<file path="src/rtl/regfile_access_ctrl_pkg.sv">
// Shared constants and types for the register-file access controller:
// widths, FSM encoding, ALU opcodes and the latched instruction / output bundles.
package regfile_access_ctrl_pkg;

  localparam int unsigned DATA_W    = 8;
  localparam int unsigned ADDR_W    = 3;
  localparam int unsigned OP_W      = 3;
  localparam int unsigned RETIRED_W = 8;

  typedef enum logic [1:0] {
    ST_IDLE  = 2'd0,
    ST_READ  = 2'd1,
    ST_EXEC  = 2'd2,
    ST_WRITE = 2'd3
  } state_e;

  typedef enum logic [OP_W-1:0] {
    ALU_ADD   = 3'd0,
    ALU_SUB   = 3'd1,
    ALU_AND   = 3'd2,
    ALU_OR    = 3'd3,
    ALU_XOR   = 3'd4,
    ALU_SHL   = 3'd5,
    ALU_SHR   = 3'd6,
    ALU_PASSB = 3'd7
  } alu_op_e;

  typedef struct packed {
    logic [OP_W-1:0]   op;
    logic [ADDR_W-1:0] rs1;
    logic [ADDR_W-1:0] rs2;
    logic [ADDR_W-1:0] rd;
    logic              wb;
  } instr_t;

  typedef struct packed {
    logic                 instr_ready;
    logic                 busy;
    logic                 alu_valid;
    logic                 write_enable;
    logic                 err_timeout;
    logic [ADDR_W-1:0]    read_reg1;
    logic [ADDR_W-1:0]    read_reg2;
    logic [OP_W-1:0]      alu_op;
    logic [DATA_W-1:0]    alu_a;
    logic [DATA_W-1:0]    alu_b;
    logic [ADDR_W-1:0]    write_reg;
    logic [DATA_W-1:0]    write_data;
    logic [RETIRED_W-1:0] retired;
  } ctrl_out_t;

endpackage

</file>
<file path="src/rtl/regfile_access_ctrl_if.sv">
// Decode, register-file and ALU signals seen by the access controller.
// ctrl is the controller side, env is the surrounding datapath side.
interface regfile_access_ctrl_if;
  import regfile_access_ctrl_pkg::*;

  logic                 instr_valid;
  logic                 instr_ready;
  logic [OP_W-1:0]      instr_op;
  logic [ADDR_W-1:0]    instr_rs1;
  logic [ADDR_W-1:0]    instr_rs2;
  logic [ADDR_W-1:0]    instr_rd;
  logic                 instr_wb;

  logic [ADDR_W-1:0]    read_reg1;
  logic [ADDR_W-1:0]    read_reg2;
  logic [DATA_W-1:0]    read_data1;
  logic [DATA_W-1:0]    read_data2;
  logic                 write_enable;
  logic [ADDR_W-1:0]    write_reg;
  logic [DATA_W-1:0]    write_data;

  logic                 alu_valid;
  logic [OP_W-1:0]      alu_op;
  logic [DATA_W-1:0]    alu_a;
  logic [DATA_W-1:0]    alu_b;
  logic                 alu_done;
  logic [DATA_W-1:0]    alu_result;

  logic                 busy;
  logic                 err_timeout;
  logic [RETIRED_W-1:0] retired;

  modport ctrl (
    input  instr_valid, instr_op, instr_rs1, instr_rs2, instr_rd, instr_wb,
    input  read_data1, read_data2, alu_done, alu_result,
    output instr_ready, read_reg1, read_reg2, write_enable, write_reg, write_data,
    output alu_valid, alu_op, alu_a, alu_b, busy, err_timeout, retired
  );

  modport env (
    output instr_valid, instr_op, instr_rs1, instr_rs2, instr_rd, instr_wb,
    output read_data1, read_data2, alu_done, alu_result,
    input  instr_ready, read_reg1, read_reg2, write_enable, write_reg, write_data,
    input  alu_valid, alu_op, alu_a, alu_b, busy, err_timeout, retired
  );

endinterface

</file>
<file path="src/rtl/regfile_access_ctrl.sv">
// Sequences one instruction at a time: read operands, hand them to the ALU,
// wait (bounded) for the result, then issue a single-cycle register write-back.
module regfile_access_ctrl
  import regfile_access_ctrl_pkg::*;
#(
  parameter int unsigned ALU_TIMEOUT = 15
) (
  input  logic           clk,
  input  logic           reset,
  regfile_access_ctrl_if.ctrl bus
);

  localparam int unsigned TMO_W = $clog2(ALU_TIMEOUT + 1);

  state_e           state_q, state_d;
  instr_t           instr_q;
  logic [TMO_W-1:0] tmo_q, tmo_d;
  ctrl_out_t        out_q, out_d;
  logic             accept;
  logic             exec_done;
  logic             exec_timeout;

  // State, latched instruction and registered outputs
  always_ff @(posedge clk) begin
    if (reset) begin
      state_q             <= ST_IDLE;
      instr_q             <= '0;
      tmo_q               <= '0;
      out_q               <= '0;
      out_q.instr_ready   <= 1'b1;
    end else begin
      state_q <= state_d;
      tmo_q   <= tmo_d;
      out_q   <= out_d;
      if (accept) begin
        instr_q <= '{op: bus.instr_op, rs1: bus.instr_rs1, rs2: bus.instr_rs2,
                     rd: bus.instr_rd, wb: bus.instr_wb};
      end
    end
  end

  // Next state; alu_done only matters in EXEC, and wins over a same-cycle timeout
  always_comb begin
    state_d      = state_q;
    tmo_d        = tmo_q;
    accept       = 1'b0;
    exec_done    = 1'b0;
    exec_timeout = 1'b0;
    unique case (state_q)
      ST_IDLE: begin
        if (bus.instr_valid && out_q.instr_ready) begin
          accept  = 1'b1;
          state_d = ST_READ;
        end
      end
      ST_READ: begin
        tmo_d   = '0;
        state_d = ST_EXEC;
      end
      ST_EXEC: begin
        if (bus.alu_done) begin
          exec_done = 1'b1;
          state_d   = instr_q.wb ? ST_WRITE : ST_IDLE;
        end else if (tmo_q == TMO_W'(ALU_TIMEOUT - 1)) begin
          exec_timeout = 1'b1;
          state_d      = ST_IDLE;
        end else begin
          tmo_d = tmo_q + TMO_W'(1);
        end
      end
      ST_WRITE: state_d = ST_IDLE;
      default:  state_d = ST_IDLE;
    endcase
  end

  // Next values of the registered outputs; address/data fields hold between uses
  always_comb begin
    out_d              = out_q;
    out_d.instr_ready  = (state_d == ST_IDLE);
    out_d.busy         = (state_d != ST_IDLE);
    out_d.alu_valid    = (state_d == ST_EXEC);
    out_d.write_enable = (state_d == ST_WRITE);
    out_d.err_timeout  = exec_timeout;
    if (accept) begin
      out_d.read_reg1 = bus.instr_rs1;
      out_d.read_reg2 = bus.instr_rs2;
      out_d.alu_op    = bus.instr_op;
    end
    if (state_q == ST_READ) begin
      out_d.alu_a = bus.read_data1;
      out_d.alu_b = bus.read_data2;
    end
    if (exec_done) begin
      out_d.write_reg  = instr_q.rd;
      out_d.write_data = bus.alu_result;
    end
    if ((exec_done && !instr_q.wb) || (state_q == ST_WRITE)) begin
      out_d.retired = out_q.retired + RETIRED_W'(1);
    end
  end

  assign bus.instr_ready  = out_q.instr_ready;
  assign bus.busy         = out_q.busy;
  assign bus.alu_valid    = out_q.alu_valid;
  assign bus.write_enable = out_q.write_enable;
  assign bus.err_timeout  = out_q.err_timeout;
  assign bus.read_reg1    = out_q.read_reg1;
  assign bus.read_reg2    = out_q.read_reg2;
  assign bus.alu_op       = out_q.alu_op;
  assign bus.alu_a        = out_q.alu_a;
  assign bus.alu_b        = out_q.alu_b;
  assign bus.write_reg    = out_q.write_reg;
  assign bus.write_data   = out_q.write_data;
  assign bus.retired      = out_q.retired;

endmodule

</file>
<file path="src/flat_wrapper.sv">
// flat-port wrapper written by rule: the top's interface ports become plain ports
module regfile_access_ctrl_flat import regfile_access_ctrl_pkg::*;
#(
  parameter int unsigned ALU_TIMEOUT = 15
)
  (clk, reset, bus_instr_valid, bus_instr_op, bus_instr_rs1, bus_instr_rs2, bus_instr_rd, bus_instr_wb, bus_read_data1, bus_read_data2, bus_alu_done, bus_alu_result, bus_instr_ready, bus_read_reg1, bus_read_reg2, bus_write_enable, bus_write_reg, bus_write_data, bus_alu_valid, bus_alu_op, bus_alu_a, bus_alu_b, bus_busy, bus_err_timeout, bus_retired);
  regfile_access_ctrl_if bus_i ();
  input  logic clk;
  input  logic reset;
  input wire logic [$bits(bus_i.instr_valid)-1:0] bus_instr_valid;
  input wire logic [$bits(bus_i.instr_op)-1:0] bus_instr_op;
  input wire logic [$bits(bus_i.instr_rs1)-1:0] bus_instr_rs1;
  input wire logic [$bits(bus_i.instr_rs2)-1:0] bus_instr_rs2;
  input wire logic [$bits(bus_i.instr_rd)-1:0] bus_instr_rd;
  input wire logic [$bits(bus_i.instr_wb)-1:0] bus_instr_wb;
  input wire logic [$bits(bus_i.read_data1)-1:0] bus_read_data1;
  input wire logic [$bits(bus_i.read_data2)-1:0] bus_read_data2;
  input wire logic [$bits(bus_i.alu_done)-1:0] bus_alu_done;
  input wire logic [$bits(bus_i.alu_result)-1:0] bus_alu_result;
  output wire logic [$bits(bus_i.instr_ready)-1:0] bus_instr_ready;
  output wire logic [$bits(bus_i.read_reg1)-1:0] bus_read_reg1;
  output wire logic [$bits(bus_i.read_reg2)-1:0] bus_read_reg2;
  output wire logic [$bits(bus_i.write_enable)-1:0] bus_write_enable;
  output wire logic [$bits(bus_i.write_reg)-1:0] bus_write_reg;
  output wire logic [$bits(bus_i.write_data)-1:0] bus_write_data;
  output wire logic [$bits(bus_i.alu_valid)-1:0] bus_alu_valid;
  output wire logic [$bits(bus_i.alu_op)-1:0] bus_alu_op;
  output wire logic [$bits(bus_i.alu_a)-1:0] bus_alu_a;
  output wire logic [$bits(bus_i.alu_b)-1:0] bus_alu_b;
  output wire logic [$bits(bus_i.busy)-1:0] bus_busy;
  output wire logic [$bits(bus_i.err_timeout)-1:0] bus_err_timeout;
  output wire logic [$bits(bus_i.retired)-1:0] bus_retired;
  assign bus_i.instr_valid = bus_instr_valid;
  assign bus_i.instr_op = bus_instr_op;
  assign bus_i.instr_rs1 = bus_instr_rs1;
  assign bus_i.instr_rs2 = bus_instr_rs2;
  assign bus_i.instr_rd = bus_instr_rd;
  assign bus_i.instr_wb = bus_instr_wb;
  assign bus_i.read_data1 = bus_read_data1;
  assign bus_i.read_data2 = bus_read_data2;
  assign bus_i.alu_done = bus_alu_done;
  assign bus_i.alu_result = bus_alu_result;
  assign bus_instr_ready = bus_i.instr_ready;
  assign bus_read_reg1 = bus_i.read_reg1;
  assign bus_read_reg2 = bus_i.read_reg2;
  assign bus_write_enable = bus_i.write_enable;
  assign bus_write_reg = bus_i.write_reg;
  assign bus_write_data = bus_i.write_data;
  assign bus_alu_valid = bus_i.alu_valid;
  assign bus_alu_op = bus_i.alu_op;
  assign bus_alu_a = bus_i.alu_a;
  assign bus_alu_b = bus_i.alu_b;
  assign bus_busy = bus_i.busy;
  assign bus_err_timeout = bus_i.err_timeout;
  assign bus_retired = bus_i.retired;
  regfile_access_ctrl #(.ALU_TIMEOUT(ALU_TIMEOUT)) u_core (.clk(clk), .reset(reset), .bus(bus_i));
endmodule
</file>
<file path="config.mk">
export PLATFORM = ihp-sg13g2
export DESIGN_NAME = regfile_access_ctrl_flat
export DESIGN_NICKNAME = d
export VERILOG_FILES = /design/src/rtl/regfile_access_ctrl_pkg.sv /design/src/rtl/regfile_access_ctrl_if.sv /design/src/rtl/regfile_access_ctrl.sv /design/src/flat_wrapper.sv
export SDC_FILE = /design/constraint.sdc
export NUM_CORES = 1
export LEC_CHECK = 0
export BUFFER_PORTS_ARGS = -buffer_cell sg13g2_buf_4
export CAP_MARGIN = 25
export CORE_MARGIN = 35
export CORE_UTILIZATION = 30
export CTS_BUF_LIST = sg13g2_buf_8
export DETAILED_ROUTE_END_ITERATION = 7
export PLACE_DENSITY_LB_ADDON = 0.12
export RECOVER_POWER = 50
export SLEW_MARGIN = 10
export SYNTH_ARGS = -nofsm -noshare
export SYNTH_HDL_FRONTEND = slang
export SYNTH_SLANG_ARGS = --single-unit
</file>
<file path="constraint.sdc">
create_clock -name clk -period 0.97 [get_ports clk]
set_input_delay 0.0485 -clock clk [delete_from_list [all_inputs] [get_ports clk]]
set_output_delay 0.0485 -clock clk [all_outputs]
set_load 0.005 [all_outputs]
</file>
* Word level (Yosys, flattened, before mapping)
Index checks and enable logic that the tools add are counted. Widths: inputs -> output; s select.
Word-level totals: output and inout port bits 49, bits in registers 59, word-level logic and storage cells 51, input bits 41
Operators by class: muxes and demuxes 13, add/sub/neg operators 2, eq/ne operators 8, reduce and logical (&&, ||, !) cells 10, bitwise gates (word level) 1
Operators by type and width (number):
- $add 8x1->8 const B | 1
- $eq 2x2->1 const B | 4
- $mux 2 | 4
- $mux 4 | 2
- $pmux 2 s4 | 1
- $pmux 4 s2 | 1
- $mux 1 | 5
- $add 4x1->4 const B | 1
- $eq 4x4->1 const B | 1
- $logic_not 2->1 | 2
- $ne 2x2->1 const B | 2
- $reduce_bool 2->1 | 2
- $reduce_and 3->1 | 1
- $reduce_or 3->1 | 1
- $eq 2x1->1 const B | 1
- $logic_and 1x1->1 | 2
- $logic_not 1->1 | 1
- $logic_or 1x1->1 | 1
- $not 1->1 | 1

* Depth between registers and ports, before layout
Gate-level depths: netlist (run 1).
depth in word-level cells 5, gate-level depth with buffers 5, depth with buffers taken out 5

* Worst setup path after synthesis (run 1)
No wires, ideal clock.
path type register -> register, start register u_core.state_q[1], end register u_core.out_q, in the netlist u_core.bus.retired[7], buffers on the path 1, arrival time 0.737 ns, setup time 0.126 ns, data required time 0.844 ns, clock period less this slack 0.863 ns, cell stages (with the launch flop) 6, path slack 0.107 ns, cell sequence dfrbpq_1 -> and4_1 -> o21ai_1 -> buf_4 -> or3_1 -> a21oi_1
Between the ends: cells in the longest elaborated chain, start to end 4, elaborated cells on any way between the ends 5, classes of those cells eq/ne: 2; mux: 1; reduce/logical: 2
RTL lines:
- start: declaration | RTL line regfile_access_ctrl.sv:15 | state_e state_q, state_d;
- start signal: assignment | RTL line regfile_access_ctrl.sv:32 | state_q <= state_d;
- $eq 2x2->1 | RTL line regfile_access_ctrl.sv:49 | unique case (state_q)
- $mux 1 | RTL line regfile_access_ctrl.sv:49
- $logic_and 1x1->1 | RTL line regfile_access_ctrl.sv:97 | if ((exec_done && !instr_q.wb) || (state_q == ST_WRITE)) begin
- $logic_or 1x1->1 (*) | RTL line regfile_access_ctrl.sv:97
- end signal: assignment | RTL line regfile_access_ctrl.sv:34 | out_q <= out_d;
- end: declaration | RTL line regfile_access_ctrl.sv:18 | ctrl_out_t out_q, out_d;
Mark *: on every way between the ends. The rest lies on a longest branch, timed or not. A chain may end at the register's enable or synchronous reset.

* Worst setup path in the final report (run 1)
Same ends and word-level chain as after synthesis.

==> results of run 1 <==
metrics by stage:
step / setup slack [ns] / util / instances / area (um2)
final: 0.0816 / 0.506 / 490 / 7610
after global routing: 0.00840 / 0.506 / 490 / 7610
after CTS: 0.0185 / 0.507 / 490 / 7620
after detailed placement: 0.0279 / 0.438 / 431 / 6590
after global placement: 0.0449 / 0.438 / 431 / 6590
after floorplan: 0.107 / - / 326 / 5090
area by class of cell:
cell class,count,area (um2),share of cell area
flip-flops and latches,59,2890,0.380
clock buffers,17,401,0.0527
clock inverters,5,27.2,0.00358
tie cells,59,428,0.0563
multi-input cells,186,1610,0.211
repair buffers,157,2210,0.290
inverters,7,41.7,0.00549
what timing repair did:
item / CTS / global route
hold buffers: 37 / 0
endpoints found under the setup margin: 0 / 27
gates resized for setup: 0 / 10
hold endpoints to repair: 37 / 0
cell usage in the layout, fill, tap and decap left out:
| master | n |
|---|---|
| nand2_1 | 85 |
| tiehi | 59 |
| dfrbpq_1 | 57 |
| a21oi_1 | 50 |
| buf_4 | 41 |
| dlygate4sd2_1 | 41 |
| dlygate4sd3_1 | 37 |
| buf_1 | 27 |
| buf_8 | 25 |
| inv_1 | 10 |
| o21ai_1 | 10 |
| or3_1 | 6 |
| nor2_1 | 5 |
| xnor2_1 | 5 |
| nor3_1 | 5 |
| nand2b_1 | 4 |
| nand3_1 | 4 |
| nor2b_2 | 3 |
| buf_2 | 3 |
| inv_2 | 2 |
| nor4_1 | 2 |
| nand4_1 | 2 |
| a21o_1 | 2 |
| dfrbpq_2 | 2 |
| nor2_2 | 1 |
| and2_2 | 1 |
| and4_1 | 1 |
cell families (layout without fill, tap and decap cells):
family	count (synthesis)	in the layout	share of synthesized area
other	1	59	0.00156
buffers and inverters	22	186	0.0358
DFF	59	59	0.619
xor gates and xnor gates	5	5	0.0156
and+or+nand+nor	119	119	0.206
AOI/OAI and AO/OA	62	62	0.122
power breakdown:
group          internal [mW]  total [mW]  switching (mW)
logic                  0.325       0.547           0.222
registers               3.42        3.46          0.0320
clock network           1.29        1.97           0.688
total                   5.03        5.98           0.942
per-layer routing:
metal   GRT usage  vias to the layer above
Metal1          -                     1323
Metal2     0.0982                      973
Metal3     0.0711                        2
Metal4          0                        0
Metal5          0                        -
Yosys cell counts, drive strengths merged:
cell type,count
inv,7
dfrbpq,59
nand2,85
o21ai,10
nand2b,4
and2,1
nand3,4
nor3,5
nor2,6
nor4,2
a21o,2
or3,6
nor2b,3
buf,15
xnor2,5
tiehi,1
a21oi,50
nand4,2
and4,1
worst max path at each step:
stage / from / to / slack [ns]
4_1_cts: u_core.state_q[1]$_SDFF_PP0_ / u_core.bus.write_reg[0]$_SDFFE_PP0P_ / 0.02
3_5_place_dp: u_core.state_q[1]$_SDFF_PP0_ / u_core.bus.write_reg[0]$_SDFFE_PP0P_ / 0.03
3_3_place_gp: u_core.state_q[1]$_SDFF_PP0_ / u_core.bus.retired[6]$_SDFFE_PP0P_ / 0.04
5_1_grt: u_core.state_q[1]$_SDFF_PP0_ / u_core.bus.read_reg1[0]$_SDFFE_PP0P_ / 0.008
6_report: u_core.state_q[1]$_SDFF_PP0_ / u_core.bus.retired[7]$_SDFFE_PP0P_ / 0.08
2_1_floorplan: u_core.state_q[1]$_SDFF_PP0_ / u_core.bus.retired[7]$_SDFFE_PP0P_ / 0.11
worst register-to-register path, delay by kind of cell (launching register included):
kind / cells / stage delay [ns]
buffers and inverters: 1 / 0.11
flip-flops: 1 / 0.21
AO/OA/AOI/OAI: 2 / 0.14
AND/OR/NAND/NOR: 2 / 0.32
==> results.yml, run 1 <==
place:
  dp_hpwl_um: 9220
  gp_congestion: 0.532
  portBuffers: 89
clocking:
  cts_tree: "done"
  clock-root-buffer: "buf_8"
  clockBufferDepth: 2
  numCtsBuffers: 17
  path_clk_slew_ns: 0.03
  insertion_delay_ns: 0.22
  cts.sinks: 59
  cts_setup_buffers: 0
  cts.htree.levels: 4
critical_path:
  critPathTopFamily: "simple AND/OR/NAND/NOR gates"
  path_buf_inv: 1
  critical_path_arrival_ns: 0.98
  r2r_cells: 5
  critPathMaxFanout: 8
  cp.depth: 5
  worst_setup_path_start_kind: "register"
  cpPeakStageDelay_ns: 0.21
  cp_cell_sequence: "and4_1 > o21ai_1 > buf_4 > or3_1 > a21oi_1"
  worstReg2RegEnd: "u_core.bus.retired[7]$_SDFFE_PP0P_"
  slowest_stage: "dfrbpq_2"
  crit_type: "reg -> reg"
  rr_startpoint: "u_core.state_q[1]$_SDFF_PP0_"
  cp-end-kind: "register"
  critPathRequiredTime_ns: 1.06
  reg2reg_slack_ns: 0.08
global_route:
  antenna_found_initial: 0
  track_usage: 0.0417
  grt_pass1_wl_um: 17500
  grt_pass1_vias: 2527
  grt_overflow_total: 0
  grt_max_degree: 17
sta:
  setup_tns_ns: 0
  hold_violations: 0
  worst_hold_slack_ns: 0.00828
  min_period_over_period: 0.916
  tightestPinTransition_ns: 0.286
  fmax_mhz: 1130
  skew_ns: 0.00222
  maxSlewHeadroom: 0.886
  drv_slew: 0
  drv_fanout: 1
  rsz0062_at_grt: "false"
  finalCriticalPeriod_ns: 0.888
  setup_viol: 0
final_layout:
  fillers: 856
  layout.nets: 528
  drive_gt1_frac: 0.159
  antenna_cells: 0
  syn_to_final_growth_pct: 63.0
min_path:
  min_path_type: "in -> reg"
  whs_path_depth: 3
  min_to: "u_core.bus.alu_a[7]$_SDFFE_PP0P_"
  worstHoldStart: "bus_read_data1[7]"
yosys:
  yosysTopAreaCellShare: 0.619
  yosysWarnings: 1
  postSynthCellCount: 268
  synth.avg_cell_area_um2: 17.4
  synthTopCellsByArea: "dfrbpq_1 (62%), nand2_1 (13%), a21oi_1 (9.7%)"
  ys_ff_latch: 59
  synth_seq_area_share: 0.619
  ys_types: 22
  netlist_area_um2: 4670
  yosysTopAreaCell: "dfrbpq_1"
detailed_routing:
  firstDrtPassIters: 4
  wl_metal2_um: 6190
  wl_metal3_um: 5120
  wl_per_cell_um: 23.1
  ant_nets: 0
  drc: 0
  avgViaCountPerCell: 4.69
  totalWireLength_um: 11300
  top_layer: "Metal4"
  drt_iter0_markers: 86
  wl_metal4_um: 18
  vias: 2298
outcome:
  status: "complete, but fails checks"
  violations: "fanout limit"
floorplan:
  fp.coreArea_um2: 15000
  die_y_um: 195
  start_util: 0.310
  tap_cells: 0
  dieArea_um2: 37900
  num_rows: 32
  die_x_um: 195
  ios: 90
power_and_ir_drop:
  report.power.total_mw: 5.98
  p_leak_nw: 517
  ir_drop_v: 0.0234
  power.density_nw_per_um2: 786
run:
  max_cap_viol_count: 0
Note: power is estimated with default switching activity, not from simulation.
==> run 2: changes to the inputs <==
CTS_BUF_LIST = sg13g2_buf_4 sg13g2_buf_8 sg13g2_buf_16   (was sg13g2_buf_8)
==> results.yml, run 2 (synthesized netlist as in run 1, its figures left out) <==
clocking:
  cts.sinks: 59
  cts_tree: "done"
  numCtsBuffers: 17
  clockBufferDepth: 2
  insertion_delay_ns: 0.45
  path_clk_slew_ns: 0.03
  cts.htree.levels: 4
  clock-root-buffer: "buf_4"
min_path:
  min_path_type: "in -> reg"
detailed_routing:
  firstDrtPassIters: 4
  drc: 0
  avgViaCountPerCell: 4.76
  totalWireLength_um: 11400
  drt_iter0_markers: 78
  vias: 2347
  wl_per_cell_um: 23.2
  ant_nets: 0
floorplan:
  fp.coreArea_um2: 15000
  die_y_um: 195
  dieArea_um2: 37900
  num_rows: 32
  ios: 90
  tap_cells: 0
  start_util: 0.310
  die_x_um: 195
power_and_ir_drop:
  ir_drop_v: 0.0280
  power.density_nw_per_um2: 928
  p_leak_nw: 506
sta:
  maxSlewHeadroom: 0.869
  setup_viol: 0
  tightestPinTransition_ns: 0.328
  finalCriticalPeriod_ns: 0.898
  setup_tns_ns: 0
  skew_ns: 0.00383
  drv_slew: 0
  min_period_over_period: 0.926
  rsz0062_at_grt: "false"
  fmax_mhz: 1110
  hold_violations: 0
  drv_fanout: 1
place:
  gp_congestion: 0.532
  portBuffers: 89
  dpl.cell_count: 431
  place_area_um2: 6590
  dp_hpwl_um: 9220
critical_path:
  critPathMaxFanout: 4
  cp-startpoint: "u_core.bus.retired[1]$_SDFFE_PP0P_"
  r2r_cells: 4
  critPathRequiredTime_ns: 0.92
  endpoint: "bus_retired[1]"
  cp-end-kind: "output port"
  worst_setup_path_start_kind: "register"
  reg2reg_slack_ns: 0.08
  critical_path_arrival_ns: 0.85
  rr_startpoint: "u_core.state_q[0]$_SDFF_PP0_"
  worstReg2RegEnd: "u_core.bus.busy$_SDFF_PP0_"
  crit_type: "reg -> out"
global_route:
  grt_overflow_total: 0
  antenna_found_initial: 0
  grtUsagemetal3: 0.0711
  grtUsagemetal4: 0
  track_usage: 0.0422
  grt_pass1_wl_um: 17700
  grt.busiest_layer: "Metal2"
  grt_max_degree: 17
  globalRoutemetal2Util: 0.100
  grt_pass1_vias: 2528
final_layout:
  syn_to_final_growth_pct: 71.3
  instances_no_fill: 493
  drive_gt1_frac: 0.172
  layout.nets: 531
  final_area_um2: 7990
  final_common_cell: "nand2_1"
  antenna_cells: 0
  final_cell_mix: "nand2_1 (85), tiehi (59), dfrbpq_1 (57)"
run:
  max_cap_viol_count: 0
outcome:
  violations: "fanout limit"
  status: "complete, but fails checks"
-- run 2: critical path, stage by stage (launching register included) --
cell	delay [ns]
dfrbpq_1	0.18
buf_1	0.11
buf_4	0.11
-- run 2: worst min-delay path by stage --
stage | startpoint | endpoint | cells after the start
6_report | bus_alu_result[3] | u_core.bus.write_data[3]$_SDFFE_PP0P_ | 4
5_1_grt | bus_alu_result[3] | u_core.bus.write_data[3]$_SDFFE_PP0P_ | 4
4_1_cts | reset | u_core.state_q[0]$_SDFF_PP0_ | 3
3_5_place_dp | bus_read_data2[5] | u_core.bus.alu_b[5]$_SDFFE_PP0P_ | 3
3_3_place_gp | bus_instr_rd[1] | u_core.instr_q[2]$_SDFFE_PP0P_ | 3
2_1_floorplan | bus_read_data1[0] | u_core.bus.alu_a[0]$_SDFFE_PP0P_ | 2
-- run 2: power breakdown --
| part | switching [mW] | internal (mW) |
|---|---|---|
| Sequential | 0.0318 | 3.42 |
| Combinational | 0.226 | 0.321 |
| Clock | 0.889 | 2.53 |
-- run 2: what timing repair did --
| action | in CTS | in global routing |
|---|---|---|
| setup buffers | 0 | 0 |
| gates resized for setup | 0 | 11 |
| setup endpoints to repair | 0 | 27 |
| hold buffers | 40 | 0 |
| hold endpoints to repair | 56 | 0 |
-- run 2: routing by layer --
layer | up-vias | wire, um
Metal1 | 1328 | -
Metal2 | 1011 | 6210
Metal3 | 8 | 5210
Metal4 | 0 | 28
Metal5 | - | 0
-- run 2: layout make-up --
cell class	instances	area [um2]
flip-flops and latches	59	2890
tie cells	59	428
fillers	823	7050
repair buffers	160	2260
multi-input cells	186	1610
clock buffers	17	740
clock inverters	5	27.2
inverters	7	39.9
-- run 2: stage by stage --
| stage | hold WS, ns | util | total power [mW] | setup slack [ns] |
|---|---|---|---|---|
| 4_1_cts | 0.118 | 0.533 | 7.54 | 0.0195 |
| 2_1_floorplan | 0.154 | - | 3.66 | 0.107 |
| 3_5_place_dp | 0.223 | 0.438 | 3.96 | 0.0279 |
| 3_3_place_gp | 0.219 | 0.438 | 3.95 | 0.0449 |
| 6_report | 0.141 | 0.531 | 7.42 | 0.0720 |
| 5_1_grt | 0.117 | 0.531 | 7.68 | 0.00429 |
==> run 3: changes to the inputs <==
==> constraint.sdc (replaced) <==
create_clock -name clk -period 0.97 [get_ports clk]
set_input_delay 0.097 -clock clk [delete_from_list [all_inputs] [get_ports clk]]
set_output_delay 0.097 -clock clk [all_outputs]
set_load 0.005 [all_outputs]
==> results.yml, run 3 (synthesized netlist as in run 1, its figures left out) <==
outcome:
  status: "complete, but fails checks"
  violations: "fanout limit"
clocking:
  path_clk_slew_ns: 0.03
  numCtsBuffers: 17
  insertion_delay_ns: 0.45
  cts.sinks: 59
  clock-root-buffer: "buf_4"
  cts_tree: "done"
  clockBufferDepth: 2
  cts.htree.levels: 4
sta:
  maxSlewHeadroom: 0.870
  finalCriticalPeriod_ns: 0.929
  fmax_mhz: 1080
  drv_fanout: 1
  rsz0062_at_grt: "true"
  hold_violations: 0
  tightestPinTransition_ns: 0.325
  skew_ns: 0.00574
  setup_tns_ns: 0
  setup_viol: 0
  drv_slew: 0
  min_period_over_period: 0.958
critical_path:
  critical_path_arrival_ns: 1.26
  critPathMaxFanout: 8
  worstReg2RegEnd: "u_core.bus.retired[6]$_SDFFE_PP0P_"
  cp-startpoint: "u_core.bus.retired[0]$_SDFFE_PP0P_"
  crit_type: "reg -> reg"
  cpPeakStageDelay_ns: 0.20
  endpoint: "u_core.bus.retired[6]$_SDFFE_PP0P_"
  critPathRequiredTime_ns: 1.30
  cp.depth: 6
  reg2reg_slack_ns: 0.04
  worst_setup_path_start_kind: "register"
  slowest_stage: "dfrbpq_2"
  cp-end-kind: "register"
  cp_cell_sequence: "and4_1 > o21ai_1 > buf_2 > buf_1 > o21ai_1 > a21oi_1"
  r2r_cells: 6
  path_buf_inv: 2
  crit_top_cell: "o21ai_1"
  rr_startpoint: "u_core.bus.retired[0]$_SDFFE_PP0P_"
  critPathTopFamily: "compound AO/OA/AOI/OAI gates"
floorplan:
  dieArea_um2: 37900
  fp.coreArea_um2: 15000
  tap_cells: 0
  die_y_um: 195
  start_util: 0.310
  num_rows: 32
  ios: 90
  die_x_um: 195
global_route:
  grt_overflow_total: 0
  track_usage: 0.0418
  grt_pass1_wl_um: 17500
  antenna_found_initial: 0
  grt_pass1_vias: 2555
  grt_max_degree: 17
place:
  dpl.cell_count: 431
  portBuffers: 89
  dp_hpwl_um: 9170
  gp_congestion: 0.531
final_layout:
  fillers: 826
  multi_input_area_um2: 1610
  syn_to_final_growth_pct: 72.1
  final_cell_mix: "buf_4 (94), nand2_1 (85), tiehi (59)"
  instances_no_fill: 498
  final_common_cell: "buf_4"
  seqCellArea_um2: 2900
  drive_gt1_frac: 0.263
  antenna_cells: 0
  layout.nets: 536
run:
  max_cap_viol_count: 0
detailed_routing:
  vias: 2338
  drc: 0
  firstDrtPassIters: 4
  wl_per_cell_um: 23.0
  ant_nets: 0
  avgViaCountPerCell: 4.69
  drt_iter0_markers: 85
  totalWireLength_um: 11500
power_and_ir_drop:
  power.density_nw_per_um2: 926
  p_leak_nw: 510
  ir_drop_v: 0.0774
min_path:
  min_path_type: "in -> reg"
[run 3: cell count changes in the layout (fill, tap and decap cells not counted), moves of 2 or more]
cell	previous run	this run
dfrbpq_1	57	54
dfrbpq_2	2	5
buf_8	7	2
buf_2	4	6
buf_4	50	94
dlygate4sd1_1	35	0
[run 3: metrics by stage]
| stage | area [um2] | utilization | hold WS, ns | total power [mW] | setup slack (ns) |
|---|---|---|---|---|---|
| 2_1_floorplan | 5090 | - | 0.203 | 3.66 | 0.107 |
| 3_3_place_gp | 6540 | 0.435 | 0.265 | 3.94 | 0.0427 |
| 3_5_place_dp | 6540 | 0.435 | 0.268 | 3.94 | 0.00836 |
| 4_1_cts | 7960 | 0.530 | 0.169 | 7.52 | 0.00171 |
| 5_1_grt | 8030 | 0.534 | 0.167 | 7.71 | -0.0164 |
| 6_report | 8030 | 0.534 | 0.191 | 7.44 | 0.0407 |
[run 3: worst reg2reg max path: cells and delay by family, from the launching register on]
kind	cells	stage delay, ns
flops	1	0.20
buf+inv	2	0.21
simple gates	1	0.16
compound gates	3	0.23
[run 3: cell type report]
type	count	area share
Inverter	7	0.00520
Tie cell	59	0.0533
Clock buffer	17	0.0922
Multi-Input combinational cell	186	0.201
Timing Repair Buffer	165	0.284
Sequential cell	59	0.361
Clock inverter	5	0.00339
[run 3: routing by layer]
layer / GRT usage / routed length [um] / up-vias
Metal5: 0 / 0 / -
Metal4: 0 / 47 / 0
Metal3: 0.0699 / 5170 / 13
Metal2: 0.101 / 6240 / 988
Metal1: - / - / 1337
[run 3: what timing repair did]
item / 4_1_cts / 5_1_grt
resized for setup: 1 / 11
pin swaps: 0 / 4
gates cloned: 0 / 0
endpoints found under the hold margin: 50 / 0
hold buffers: 40 / 0
setup endpoints to repair: 1 / 14
setup buffers: 0 / 5
[run 3: worst min path at each step]
| stage | slack (ns) | end | depth (start not counted) | startpoint |
|---|---|---|---|---|
| after detailed placement | 0.27 | u_core.bus.write_data[6]$_SDFFE_PP0P_ | 3 | bus_alu_result[6] |
| after floorplan | 0.20 | u_core.bus.alu_a[0]$_SDFFE_PP0P_ | 2 | bus_read_data1[0] |
| final | 0.19 | u_core.bus.read_reg2[2]$_SDFFE_PP0P_ | 4 | bus_instr_rs2[2] |
| after global placement | 0.27 | u_core.bus.write_data[2]$_SDFFE_PP0P_ | 3 | bus_alu_result[2] |
| after global routing | 0.17 | u_core.bus.read_reg2[2]$_SDFFE_PP0P_ | 4 | bus_instr_rs2[2] |
| after CTS | 0.17 | u_core.bus.write_data[6]$_SDFFE_PP0P_ | 4 | bus_alu_result[6] |
[run 3: where the power goes]
group          switching, mW  internal (mW)
Combinational          0.224          0.331
Clock                  0.900           2.53
Sequential            0.0363           3.42
Total                   1.16           6.28
